## src/rtl/ex_mem_latch_pkg.sv

```systemverilog
// Shared pipeline constants for the EX/MEM stage latch.
package ex_mem_latch_pkg;

  localparam int unsigned DW_DEFAULT  = 16;
  localparam int unsigned RW_DEFAULT  = 3;
  localparam int unsigned STALL_CNT_W = 16;

  localparam logic [STALL_CNT_W-1:0] STALL_CNT_MAX = 16'hFFFF;

  typedef enum logic {
    ST_RUN  = 1'b0,
    ST_HOLD = 1'b1
  } latch_state_e;

  // Increment that sticks at the maximum instead of wrapping.
  function automatic logic [STALL_CNT_W-1:0] sat_inc(input logic [STALL_CNT_W-1:0] cnt);
    return (cnt == STALL_CNT_MAX) ? cnt : cnt + STALL_CNT_W'(1);
  endfunction

endpackage

```

## src/rtl/ex_mem_latch_dff_en.sv

```systemverilog
// Enabled flop with synchronous active-high reset to zero.
module dff_en #(
  parameter int unsigned W = 1
) (
  input  logic         i_clk,
  input  logic         i_rst,
  input  logic         i_en,
  input  logic [W-1:0] i_d,
  output logic [W-1:0] o_q
);

  // Clear on reset, otherwise load when enabled.
  always_ff @(posedge i_clk) begin
    if (i_rst)     o_q <= '0;
    else if (i_en) o_q <= i_d;
  end

endmodule

```

## src/rtl/ex_mem_latch.sv

```systemverilog
// EX/MEM pipeline latch with memory back-pressure, deferred flush and stall counter.
module ex_mem_latch
  import ex_mem_latch_pkg::*;
#(
  parameter int unsigned DW = DW_DEFAULT,
  parameter int unsigned RW = RW_DEFAULT
) (
  input  logic                   clk,
  input  logic                   rst,
  input  logic [DW-1:0]          ex_ALU_res,
  input  logic [DW-1:0]          ex_read2data,
  input  logic                   ex_memWrite,
  input  logic                   ex_memRead,
  input  logic                   ex_regWrite,
  input  logic                   ex_memtoReg,
  input  logic [RW-1:0]          ex_writeReg,
  input  logic                   ex_halt,
  input  logic                   ex_valid,
  input  logic                   flush,
  input  logic                   mem_stall,
  output logic [DW-1:0]          ALU_res,
  output logic [DW-1:0]          read2data,
  output logic                   memWrite,
  output logic                   memRead,
  output logic                   regWrite,
  output logic                   memtoReg,
  output logic [RW-1:0]          writeReg,
  output logic                   halt,
  output logic                   valid,
  output logic                   ex_stall,
  output logic [STALL_CNT_W-1:0] stall_cnt
);

  latch_state_e           r_state;
  logic                   r_flush_pend;
  logic [STALL_CNT_W-1:0] r_stall_cnt;

  logic          w_capture;
  logic          w_bubble;
  logic [DW-1:0] w_alu_d;
  logic [DW-1:0] w_r2_d;
  logic [RW-1:0] w_wreg_d;
  logic          w_mw_d;
  logic          w_mr_d;
  logic          w_rw_d;
  logic          w_m2r_d;
  logic          w_halt_d;
  logic          w_valid_d;

  // Capture whenever memory is not busy; a killed or empty slot loads zeros.
  assign w_capture = ~mem_stall;
  assign w_bubble  = ~ex_valid | flush | r_flush_pend;

  assign w_alu_d   = w_bubble ? '0   : ex_ALU_res;
  assign w_r2_d    = w_bubble ? '0   : ex_read2data;
  assign w_wreg_d  = w_bubble ? '0   : ex_writeReg;
  assign w_mw_d    = w_bubble ? 1'b0 : ex_memWrite;
  assign w_mr_d    = w_bubble ? 1'b0 : ex_memRead;
  assign w_rw_d    = w_bubble ? 1'b0 : ex_regWrite;
  assign w_m2r_d   = w_bubble ? 1'b0 : ex_memtoReg;
  assign w_halt_d  = w_bubble ? 1'b0 : ex_halt;
  assign w_valid_d = w_bubble ? 1'b0 : ex_valid;

  dff_en #(.W(DW)) u_alu   (.i_clk(clk), .i_rst(rst), .i_en(w_capture), .i_d(w_alu_d),   .o_q(ALU_res));
  dff_en #(.W(DW)) u_r2    (.i_clk(clk), .i_rst(rst), .i_en(w_capture), .i_d(w_r2_d),    .o_q(read2data));
  dff_en #(.W(RW)) u_wreg  (.i_clk(clk), .i_rst(rst), .i_en(w_capture), .i_d(w_wreg_d),  .o_q(writeReg));
  dff_en #(.W(1))  u_mw    (.i_clk(clk), .i_rst(rst), .i_en(w_capture), .i_d(w_mw_d),    .o_q(memWrite));
  dff_en #(.W(1))  u_mr    (.i_clk(clk), .i_rst(rst), .i_en(w_capture), .i_d(w_mr_d),    .o_q(memRead));
  dff_en #(.W(1))  u_rw    (.i_clk(clk), .i_rst(rst), .i_en(w_capture), .i_d(w_rw_d),    .o_q(regWrite));
  dff_en #(.W(1))  u_m2r   (.i_clk(clk), .i_rst(rst), .i_en(w_capture), .i_d(w_m2r_d),   .o_q(memtoReg));
  dff_en #(.W(1))  u_halt  (.i_clk(clk), .i_rst(rst), .i_en(w_capture), .i_d(w_halt_d),  .o_q(halt));
  dff_en #(.W(1))  u_valid (.i_clk(clk), .i_rst(rst), .i_en(w_capture), .i_d(w_valid_d), .o_q(valid));

  // Run/hold sequencing, pending-flush tracking and saturating stall count.
  always_ff @(posedge clk) begin
    if (rst) begin
      r_state      <= ST_RUN;
      r_flush_pend <= 1'b0;
      r_stall_cnt  <= '0;
    end else begin
      if (mem_stall) r_stall_cnt <= sat_inc(r_stall_cnt);
      case (r_state)
        ST_RUN: begin
          if (mem_stall) begin
            r_state <= ST_HOLD;
            if (flush) r_flush_pend <= 1'b1;
          end else begin
            r_flush_pend <= 1'b0;
          end
        end
        ST_HOLD: begin
          if (!mem_stall) begin
            r_state      <= ST_RUN;
            r_flush_pend <= 1'b0;
          end else if (flush) begin
            r_flush_pend <= 1'b1;
          end
        end
        default: r_state <= ST_RUN;
      endcase
    end
  end

  assign ex_stall  = mem_stall;
  assign stall_cnt = r_stall_cnt;

endmodule

```

## config.mk

```make
export PLATFORM = asap7
export DESIGN_NAME = ex_mem_latch
export DESIGN_NICKNAME = d
export VERILOG_FILES = /design/src/rtl/ex_mem_latch_pkg.sv /design/src/rtl/ex_mem_latch_dff_en.sv /design/src/rtl/ex_mem_latch.sv
export SDC_FILE = /design/constraint.sdc
export NUM_CORES = 1
export LEC_CHECK = 0
export BUFFER_PORTS_ARGS = -buffer_cell BUFx2_ASAP7_75t_R
export CAP_MARGIN = 0
export CELL_PAD_IN_SITES_DETAIL_PLACEMENT = 1
export CELL_PAD_IN_SITES_GLOBAL_PLACEMENT = 2
export CORE_AREA = 1 1 11.6 11.8
export CORNER = TC
export CTS_CLUSTER_DIAMETER = 30
export DETAILED_ROUTE_END_ITERATION = 10
export DIE_AREA = 0 0 12.6 12.8
export GPL_TIMING_DRIVEN = 0
export PLACE_DENSITY_LB_ADDON = 0.1
export RECOVER_POWER = 50
export SLEW_MARGIN = 10
export SYNTH_ARGS = -nofsm -noshare
export SYNTH_HDL_FRONTEND = slang
export SYNTH_SLANG_ARGS = --single-unit
```

## constraint.sdc

```tcl
# times in ps, capacitances in fF
create_clock -name clk -period 310 [get_ports clk]
set_input_delay 62 -clock clk [delete_from_list [all_inputs] [get_ports clk]]
set_output_delay 62 -clock clk [all_outputs]
set_load 10 [all_outputs]
```

* After elaboration in Yosys (flattened, before gate mapping)
Index checks and enable logic that the tools add are counted.
Storage, ports and cells: bits in registers 58, input port bits 45, output and inout bits 58, word-level logic and storage cells 30
Operators by class: add/sub/neg operators 1, equality and inequality tests 2, multiplexer cells 11, bitwise gates (word level) 4, reduce and logical (&&, ||, !) cells 1
Operator list (number):
- 2-to-1 mux 16 bit | 2
- adder 16 x 1 -> 16 bit (second input constant) | 1
- == test 16 bit (second input constant) | 1
- 2-to-1 mux 1 bit | 8
- 2-to-1 mux 3 bit | 1
- != test 2 bit (second input constant) | 1
- inverter 1 bit | 2
- bitwise OR 1 bit | 2
- AND reduction 2 bit | 1

* Logic depth before layout (Yosys ltp)
Gate-level depths: netlist of run 1.
depth in word-level cells 4, mapped depth 5

* Hierarchy
A second synthesis of run 1 with hierarchy kept.
Second synthesis, totals: cells, all modules 365, area, all modules 43.550 sq um
By module, submodules not included:
- dff_en at u_alu ... | instances 2, cells each 85, area an instance 10.702 sq um, sequential area each 4.666 sq um
- ex_mem_latch | instances 1, cells each 150, area an instance 16.505 sq um, sequential area each 4.957 sq um
- dff_en at u_halt ... | instances 6, cells each 5, area an instance 0.627 sq um, sequential area each 0.292 sq um
- dff_en at u_wreg | instances 1, cells each 15, area an instance 1.881 sq um, sequential area each 0.875 sq um

* Least setup slack after synthesis of run 1
No wires, ideal clock.
path type reg-to-reg, start point register r_stall_cnt[9] (netlist: stall_cnt[9]), end point register r_stall_cnt[7] (netlist: stall_cnt[7]), setup time 20.2 ps, arrival time 243.8 ps, setup slack 46.0 ps, stages on the path, launching flop included 6, clock period less this slack 264.0 ps, cells stage by stage DFFHQNx1 OR4x2 OR4x2 BUFx12f NAND2x1 AND3x2
Between the ends: longest elaborated chain between the ends 3
RTL lines:
- start: declaration | RTL line ex_mem_latch.sv:36 | logic [STALL_CNT_W-1:0] r_stall_cnt;
- start signal: assignment | RTL line ex_mem_latch.sv:81 | if (mem_stall) r_stall_cnt <= sat_inc(r_stall_cnt);
- == test 16 bit | RTL line ex_mem_latch_pkg.sv:17 | return (cnt == STALL_CNT_MAX) ? cnt : cnt + STALL_CNT_W'(1);
- inverter 1 bit (no source line)
- AND reduction 2 bit (no source line)
No other way between the ends. A chain may end at the register's enable or synchronous reset.

* Worst setup path after layout of run 1
start point register r_stall_cnt[12] (netlist: stall_cnt[12]), end point register r_stall_cnt[7] (netlist: stall_cnt[7])
Same word-level chain as after synthesis.

==> flow_summary.json, run 1 <==
{
  "syn_area_per_cell_um2": 0.133,
  "grtUsageTotal_pct": 6.32,
  "cts_setup_buffers": 0,
  "clock_power_share_pct": 33.5,
  "synth.distinct_cells": 27,
  "crit_fanout": 10,
  "yosysTopAreaCellShare_pct": 51.7,
  "clk_pin_slew_worst_paths_ps": 30,
  "drt-pass1-iter-count": 3,
  "p_int_uw": 303,
  "crit_type": "reg -> reg",
  "hold_buffers": 0,
  "cts_tree": "done",
  "combPwrFrac_pct": 11.9,
  "arrival_ps": 330,
  "syn_to_final_growth_pct": 33.4,
  "synth_fa_ha_area_share_pct": 0,
  "slew_headroom_pct": 81.8,
  "swShare_pct": 27.3,
  "power.switching_uw": 114,
  "synth.yosys.seq_area_share_pct": 51.7,
  "holdWs_ps": 16.3,
  "routed_via_density": 6.13,
  "diodes": 0,
  "drc": 0,
  "routedWlPerCell_um": 1.90,
  "tightestPinTransition_ps": 58.3,
  "portBuffers": 101,
  "synth.area.top_cells": "DFFHQNx1, AO32x1, INVx1, BUFx2, AO21x1",
  "cp_cell_sequence": "OR4x1, OR4x2, BUFx12f, NAND2x1, AND3x2",
  "fillCellCount": 716,
  "wl_m2_um": 365,
  "max_cap_viol_count": 0,
  "synth_warnings": 1,
  "cp_top_family": "simple AND/OR/NAND/NOR gates",
  "cp-end-kind": "flop",
  "rsz0062_at_grt": "false",
  "layout_commonest_cell": "BUFx2",
  "synth_comb_area_leader": "compound AO/OA/AOI/OAI gates",
  "dr_wl_m3_um": 350,
  "fin_nets": 403,
  "synthSimpleGateAreaFrac_pct": 14.3,
  "p_leak_uw": 0.0400,
  "synth_xor_xnor_area_share_pct": 0,
  "seqPwrFrac_pct": 54.6,
  "start_util_pct": 29.5,
  "die_y_um": 12.8,
  "cp_slowest_stage_delay_ps": 74,
  "path_buf_inv": 1,
  "syn-cell-area_um2": 32.7,
  "drt_iter0_markers": 76,
  "cts_resized": 0,
  "drtAntennaViolNets": 0,
  "grt_max_degree": 11,
  "coreArea_um2": 111,
  "grt_overflow": 0,
  "finalMaxSlewViolations": 0,
  "io-pin-count": 103,
  "m4_length_um": 65,
  "fin_crit_ps": 280,
  "outcome": "finished clean",
  "fin_tns_setup_ps": 0,
  "hpwlAfterDp_um": 630,
  "grt_pass1_wl_mm": 1.29,
  "syn_nets": 291,
  "hold_path.class": "in -> reg",
  "place_area_um2": 42.4,
  "hold_viol": 0,
  "drt-total-wl_um": 835,
  "place_ws_ps": 27.5,
  "vias": 2698,
  "fin_area_um2": 43.7,
  "start_kind": "flop",
  "dieArea_um2": 161,
  "cts-root-buf": "BUFx2",
  "powerDensity_mw_per_mm2": 9530,
  "synth_compound_area_share_pct": 21.1,
  "cts_buffers": 9,
  "final_cell_mix": "BUFx2, INVx1, DFFHQNx1, AO32x1, AO21x1",
  "h-tree-depth": 3,
  "setup-violations-final": 0,
  "grt_pass1_vias": 2633,
  "required_ps": 359,
  "die_w_um": 12.6,
  "ys_ff_latch": 58,
  "fin_skew_ps": 5.42,
  "min_period_over_period_pct": 90.3,
  "critPathSlowestCell": "DFFHQNx1",
  "timing.fmax_mhz": 3570,
  "place_congestion": 0.505,
  "insertion_delay_ps": 61,
  "layout-drive-gt1-share_pct": 41.2,
  "clock-sinks": 58,
  "fp-row-count": 39,
  "yosys.area.top_type": "DFFHQNx1",
  "ir_drop_mv": 2.95,
  "syn_inst": 246,
  "setup_slack_ps": 29.9,
  "clk_path_buf_depth": 2
}
## layout make-up
cell class / count / area (µm²) / area share, %
clock inverter: 1 / 0.0729 / 0.167
buffer: 17 / 1.43 / 3.27
sequential: 58 / 16.9 / 38.7
timing repair buffer: 101 / 7.36 / 16.9
multi-input combinational: 107 / 11.6 / 26.5
tap: 78 / 2.27 / 5.21
inverter: 64 / 2.80 / 6.41
clock buffer: 14 / 1.24 / 2.84
## metal layers
layer | track usage (%) | share of wire, %
M7 | 0 | 0
M2 | 14.8 | 44
M4 | 2.65 | 7.8
M6 | 0 | 0
M3 | 10.8 | 42
M5 | 3.11 | 6.5
## stage by stage
step                utilization (%)  std cells  total power, µW
floorplan                         -        246              270
global placement               38.2        425              287
detailed placement             38.2        425              287
CTS                            39.4        440              421
global route                   39.4        440              431
finish                         39.4        440              416
## cells in the mapped netlist
cell type,instances
AND2x2,2
AO21x1,11
AND3x1,5
AOI21x1,2
DFFHQNx1,58
AOI211x1,2
OAI21x1,1
BUFx12f,1
AND3x2,5
AO32x1,40
INVx1,64
OR2x2,1
OR5x1,1
BUFx3,1
AO31x2,1
NOR2x1,8
NOR3x1,2
NAND2x2,1
OR4x1,3
NAND2x1,5
OR3x1,6
AND4x1,1
AND5x1,4
BUFx2,15
OA21x2,1
OR4x2,3
OA211x2,2
## cell families (layout without fill, tap and decap cells)
family	count (synthesis)	in the layout
buf+inv	81	197
flops	58	58
compound gates	60	60
simple gates	47	47
## path summary, 6_finish.rpt
kind,slack [ps],cells after the start,from,endpoint
setup reg to reg,30,5,stall_cnt[12],stall_cnt[7]
hold / removal,16,2,ex_ALU_res[3],u_alu.o_q[3]
setup / recovery,30,5,stall_cnt[12],stall_cnt[7]
hold reg to reg,57,1,stall_cnt[15],stall_cnt[15]
## state kept, by name (all words and copies together) (netlist names)
signal / count
r_flush_pend: 1
stall_cnt: 16
u_alu.o_q: 16
u_halt.o_q: 1
u_m2r.o_q: 1
u_mr.o_q: 1
u_mw.o_q: 1
u_r2.o_q: 16
u_rw.o_q: 1
u_valid.o_q: 1
u_wreg.o_q: 3
## power groups by stage
stage	clock (µW)	sequential (µW)	combinational, µW
after global placement	0	237	50.0
final	139	227	49.6
after floorplan	0	237	32.7
after CTS	144	227	50.1
after global routing	152	227	51.8
after detailed placement	0	237	50.0
## worst reg2reg max path: stages, from the launching register on
cell,delay (ps)
DFFHQNx1,74
OR4x1,57
OR4x2,64
BUFx12f,29
NAND2x1,15
AND3x2,31
Note: power is estimated with default switching activity, not from simulation.
==> inputs of run 2 (changes only) <==
--- a/config.mk
+++ b/config.mk
@@ -5,15 +5,16 @@
 export SDC_FILE = /design/constraint.sdc
 export NUM_CORES = 1
 export LEC_CHECK = 0
+export ABC_AREA = 1
 export BUFFER_PORTS_ARGS = -buffer_cell BUFx2_ASAP7_75t_R
 export CAP_MARGIN = 0
 export CELL_PAD_IN_SITES_DETAIL_PLACEMENT = 1
 export CELL_PAD_IN_SITES_GLOBAL_PLACEMENT = 2
-export CORE_AREA = 1 1 11.6 11.8
+export CORE_AREA = 1 1 11.9 12.1
 export CORNER = TC
 export CTS_CLUSTER_DIAMETER = 30
 export DETAILED_ROUTE_END_ITERATION = 10
-export DIE_AREA = 0 0 12.6 12.8
+export DIE_AREA = 0 0 12.9 13.1
 export GPL_TIMING_DRIVEN = 0
 export PLACE_DENSITY_LB_ADDON = 0.1
 export RECOVER_POWER = 50
==> run 2 against run 1 <==
  * Synthesized area rose by 9.0%
  * Hold slack better by 6.4 ps
  * First-iteration DRC count fell by 29%
  * Critical endpoint is now stall_cnt[14]
  * Sequential share of layout area is 2.7 points lower
  * Synthesized cell count grew 13%
  * Non-clock buffer count is 2 lower
  * Global-route usage barely moved
==> flow_summary.json, run 2 <==
{
  "p_int_uw": 333,
  "max_cap_viol_count": 0,
  "hpwlAfterDp_um": 663,
  "routed_via_density": 5.96,
  "io-pin-count": 103,
  "syn_area_per_cell_um2": 0.129,
  "synth_commonest_cells": "INVx1, DFFHQNx1, AO32x1",
  "layout_commonest_cell": "BUFx2",
  "drt-pass1-iter-count": 2,
  "arrival_ps": 204,
  "synth_fa_ha_area_share_pct": 0,
  "synth.area.top_cells": "DFFHQNx1, AO32x1, INVx1, NOR2x1, NAND2x1",
  "routedWlPerCell_um": 1.81,
  "required_ps": 248,
  "cts-root-buf": "BUFx4",
  "drt-total-wl_um": 856,
  "drtAntennaViolNets": 0,
  "place_congestion": 0.501,
  "syn_to_final_growth_pct": 31.5,
  "hold_viol": 0,
  "syn_inst": 277,
  "finalMaxSlewViolations": 0,
  "tightestPinTransition_ps": 81.2,
  "synth_warnings": 1,
  "start_util_pct": 30.4,
  "synth_compound_area_share_pct": 21.4,
  "cp_slowest_stage_delay_ps": 65,
  "rsz0062_at_grt": "false",
  "layout-drive-gt1-share_pct": 37.9,
  "syn_nets": 322,
  "synth.yosys.seq_area_share_pct": 47.4,
  "yosys.cell_count.top_type": "INVx1",
  "fin_tns_setup_ps": 0,
  "cp_top_family": "buffers and inverters",
  "ys_ff_latch": 58,
  "yosysTopAreaCellShare_pct": 47.4,
  "fillCellCount": 780,
  "outcome": "finished clean",
  "crit_fanout": 4,
  "combPwrFrac_pct": 11.8,
  "cts_setup_buffers": 0,
  "cts_buffers": 9,
  "fin_nets": 434,
  "yosys.area.top_type": "DFFHQNx1",
  "synth_xor_xnor_area_share_pct": 0.450,
  "die_w_um": 12.9,
  "clock_power_share_pct": 37.2,
  "synthSimpleGateAreaFrac_pct": 19.4,
  "synth.distinct_cells": 21,
  "fin_skew_ps": 3.68,
  "synth_comb_area_leader": "compound AO/OA/AOI/OAI gates",
  "cp-end-kind": "output pin",
  "synth_flop_cell": "DFFHQNx1",
  "powerDensity_mw_per_mm2": 9570,
  "clk_pin_slew_worst_paths_ps": 20,
  "cts_resized": 0,
  "seqPwrFrac_pct": 50.9,
  "grt_max_degree": 11,
  "min_period_over_period_pct": 85.9,
  "slew_headroom_pct": 74.6,
  "grt_pass1_vias": 2756,
  "drt_iter0_markers": 54,
  "fin_crit_ps": 266,
  "coreArea_um2": 117,
  "p_leak_uw": 0.0413,
  "power.switching_uw": 116,
  "critPathSlowestCell": "DFFHQNx1",
  "cts_tree": "done",
  "drc": 0,
  "async_flop_share_pct": 0,
  "vias": 2818,
  "ir_drop_mv": 3.79,
  "final_cell_mix": "BUFx2, INVx1, DFFHQNx1, AO32x1, NOR2x1",
  "crit_type": "reg -> out",
  "dieArea_um2": 169,
  "path_buf_inv": 2,
  "hold_buffers": 0,
  "grt_overflow": 0,
  "hold_path.class": "in -> reg",
  "grt_pass1_wl_mm": 1.33,
  "h-tree-depth": 3,
  "diodes": 0,
  "die_y_um": 13.1,
  "grtUsageTotal_pct": 6.34,
  "clk_path_buf_depth": 2,
  "clock-sinks": 58,
  "start_kind": "flop",
  "insertion_delay_ps": 61,
  "timing.fmax_mhz": 3750,
  "swShare_pct": 25.9,
  "setup-violations-final": 0,
  "cp_cell_sequence": "INVx1, BUFx2",
  "syn-cell-area_um2": 35.7,
  "finalPower_uw": 449,
  "fp-row-count": 40,
  "final_util_pct": 40.0,
  "portBuffers": 101
}
run 2: cell types whose count changed in the layout (fill, tap and decap cells not counted), moves of 6 or more:
| cell | change |
|---|---|
| NOR2x1 | +19 |
| OR3x1 | -6 |
| AOI21x1 | +10 |
| OAI21x1 | +8 |
| NAND2x1 | +14 |
| BUFx4 | +9 |
| AO21x1 | -9 |
| BUFx2 | -9 |
run 2: kinds of logic after synthesis:
family                 count (synthesis)
AND/OR/NAND/NOR                       70
buffers and inverters                 82
flip-flops                            58
AO/OA/AOI/OAI                         66
XOR/XNOR                               1
run 2: path summary, 6_finish.rpt:
path,endpoint,start,slack (ps),depth (start not counted)
setup reg to reg,stall_cnt[4],stall_cnt[4],44,7
setup / recovery,stall_cnt[14],stall_cnt[14],44,2
hold reg to reg,stall_cnt[4],stall_cnt[4],60,1
hold / removal,u_alu.o_q[12],ex_ALU_res[12],23,2
run 2: metrics by stage:
stage / instance area, µm² / cells / setup WS (ps) / hold slack (ps)
final: 46.9 / 473 / 43.7 / 22.7
after global routing: 46.9 / 473 / 29.5 / 18.7
after CTS: 47.0 / 473 / 39.6 / 20.7
after detailed placement: 45.4 / 458 / 44.7 / 62.9
after global placement: 45.4 / 458 / 44.4 / 62.3
after floorplan: 35.7 / 277 / 65.6 / 61.1
run 2: cell type report:
| cell class | instances | area [µm²] | area share (%) |
|---|---|---|---|
| Sequential cell | 58 | 16.9 | 36.0 |
| Multi-Input combinational cell | 137 | 14.6 | 31.2 |
| Timing Repair Buffer | 101 | 7.36 | 15.7 |
| Inverter | 67 | 2.97 | 6.34 |
| Tap cell | 80 | 2.33 | 4.97 |
| Clock buffer | 14 | 1.55 | 3.29 |
| Buffer | 15 | 1.09 | 2.33 |
| Clock inverter | 1 | 0.0729 | 0.155 |
run 2: power groups by stage:
stage	logic, µW	registers [µW]	clock network [µW]
global placement	53.5	238	0
CTS	53.8	229	171
global route	55.8	229	179
floorplan	35.7	237	0
finish	53.1	229	167
detailed placement	53.7	238	0
run 2: per-layer routing:
metal  wire length [µm]  GRT usage, %  vias up
M7                    0             0        -
M6                    0             0        0
M5                   69          3.88        0
M4                   75          2.16       69
M3                  370          11.6      159
M2                  341          13.8     1455
M1                    -             -     1135
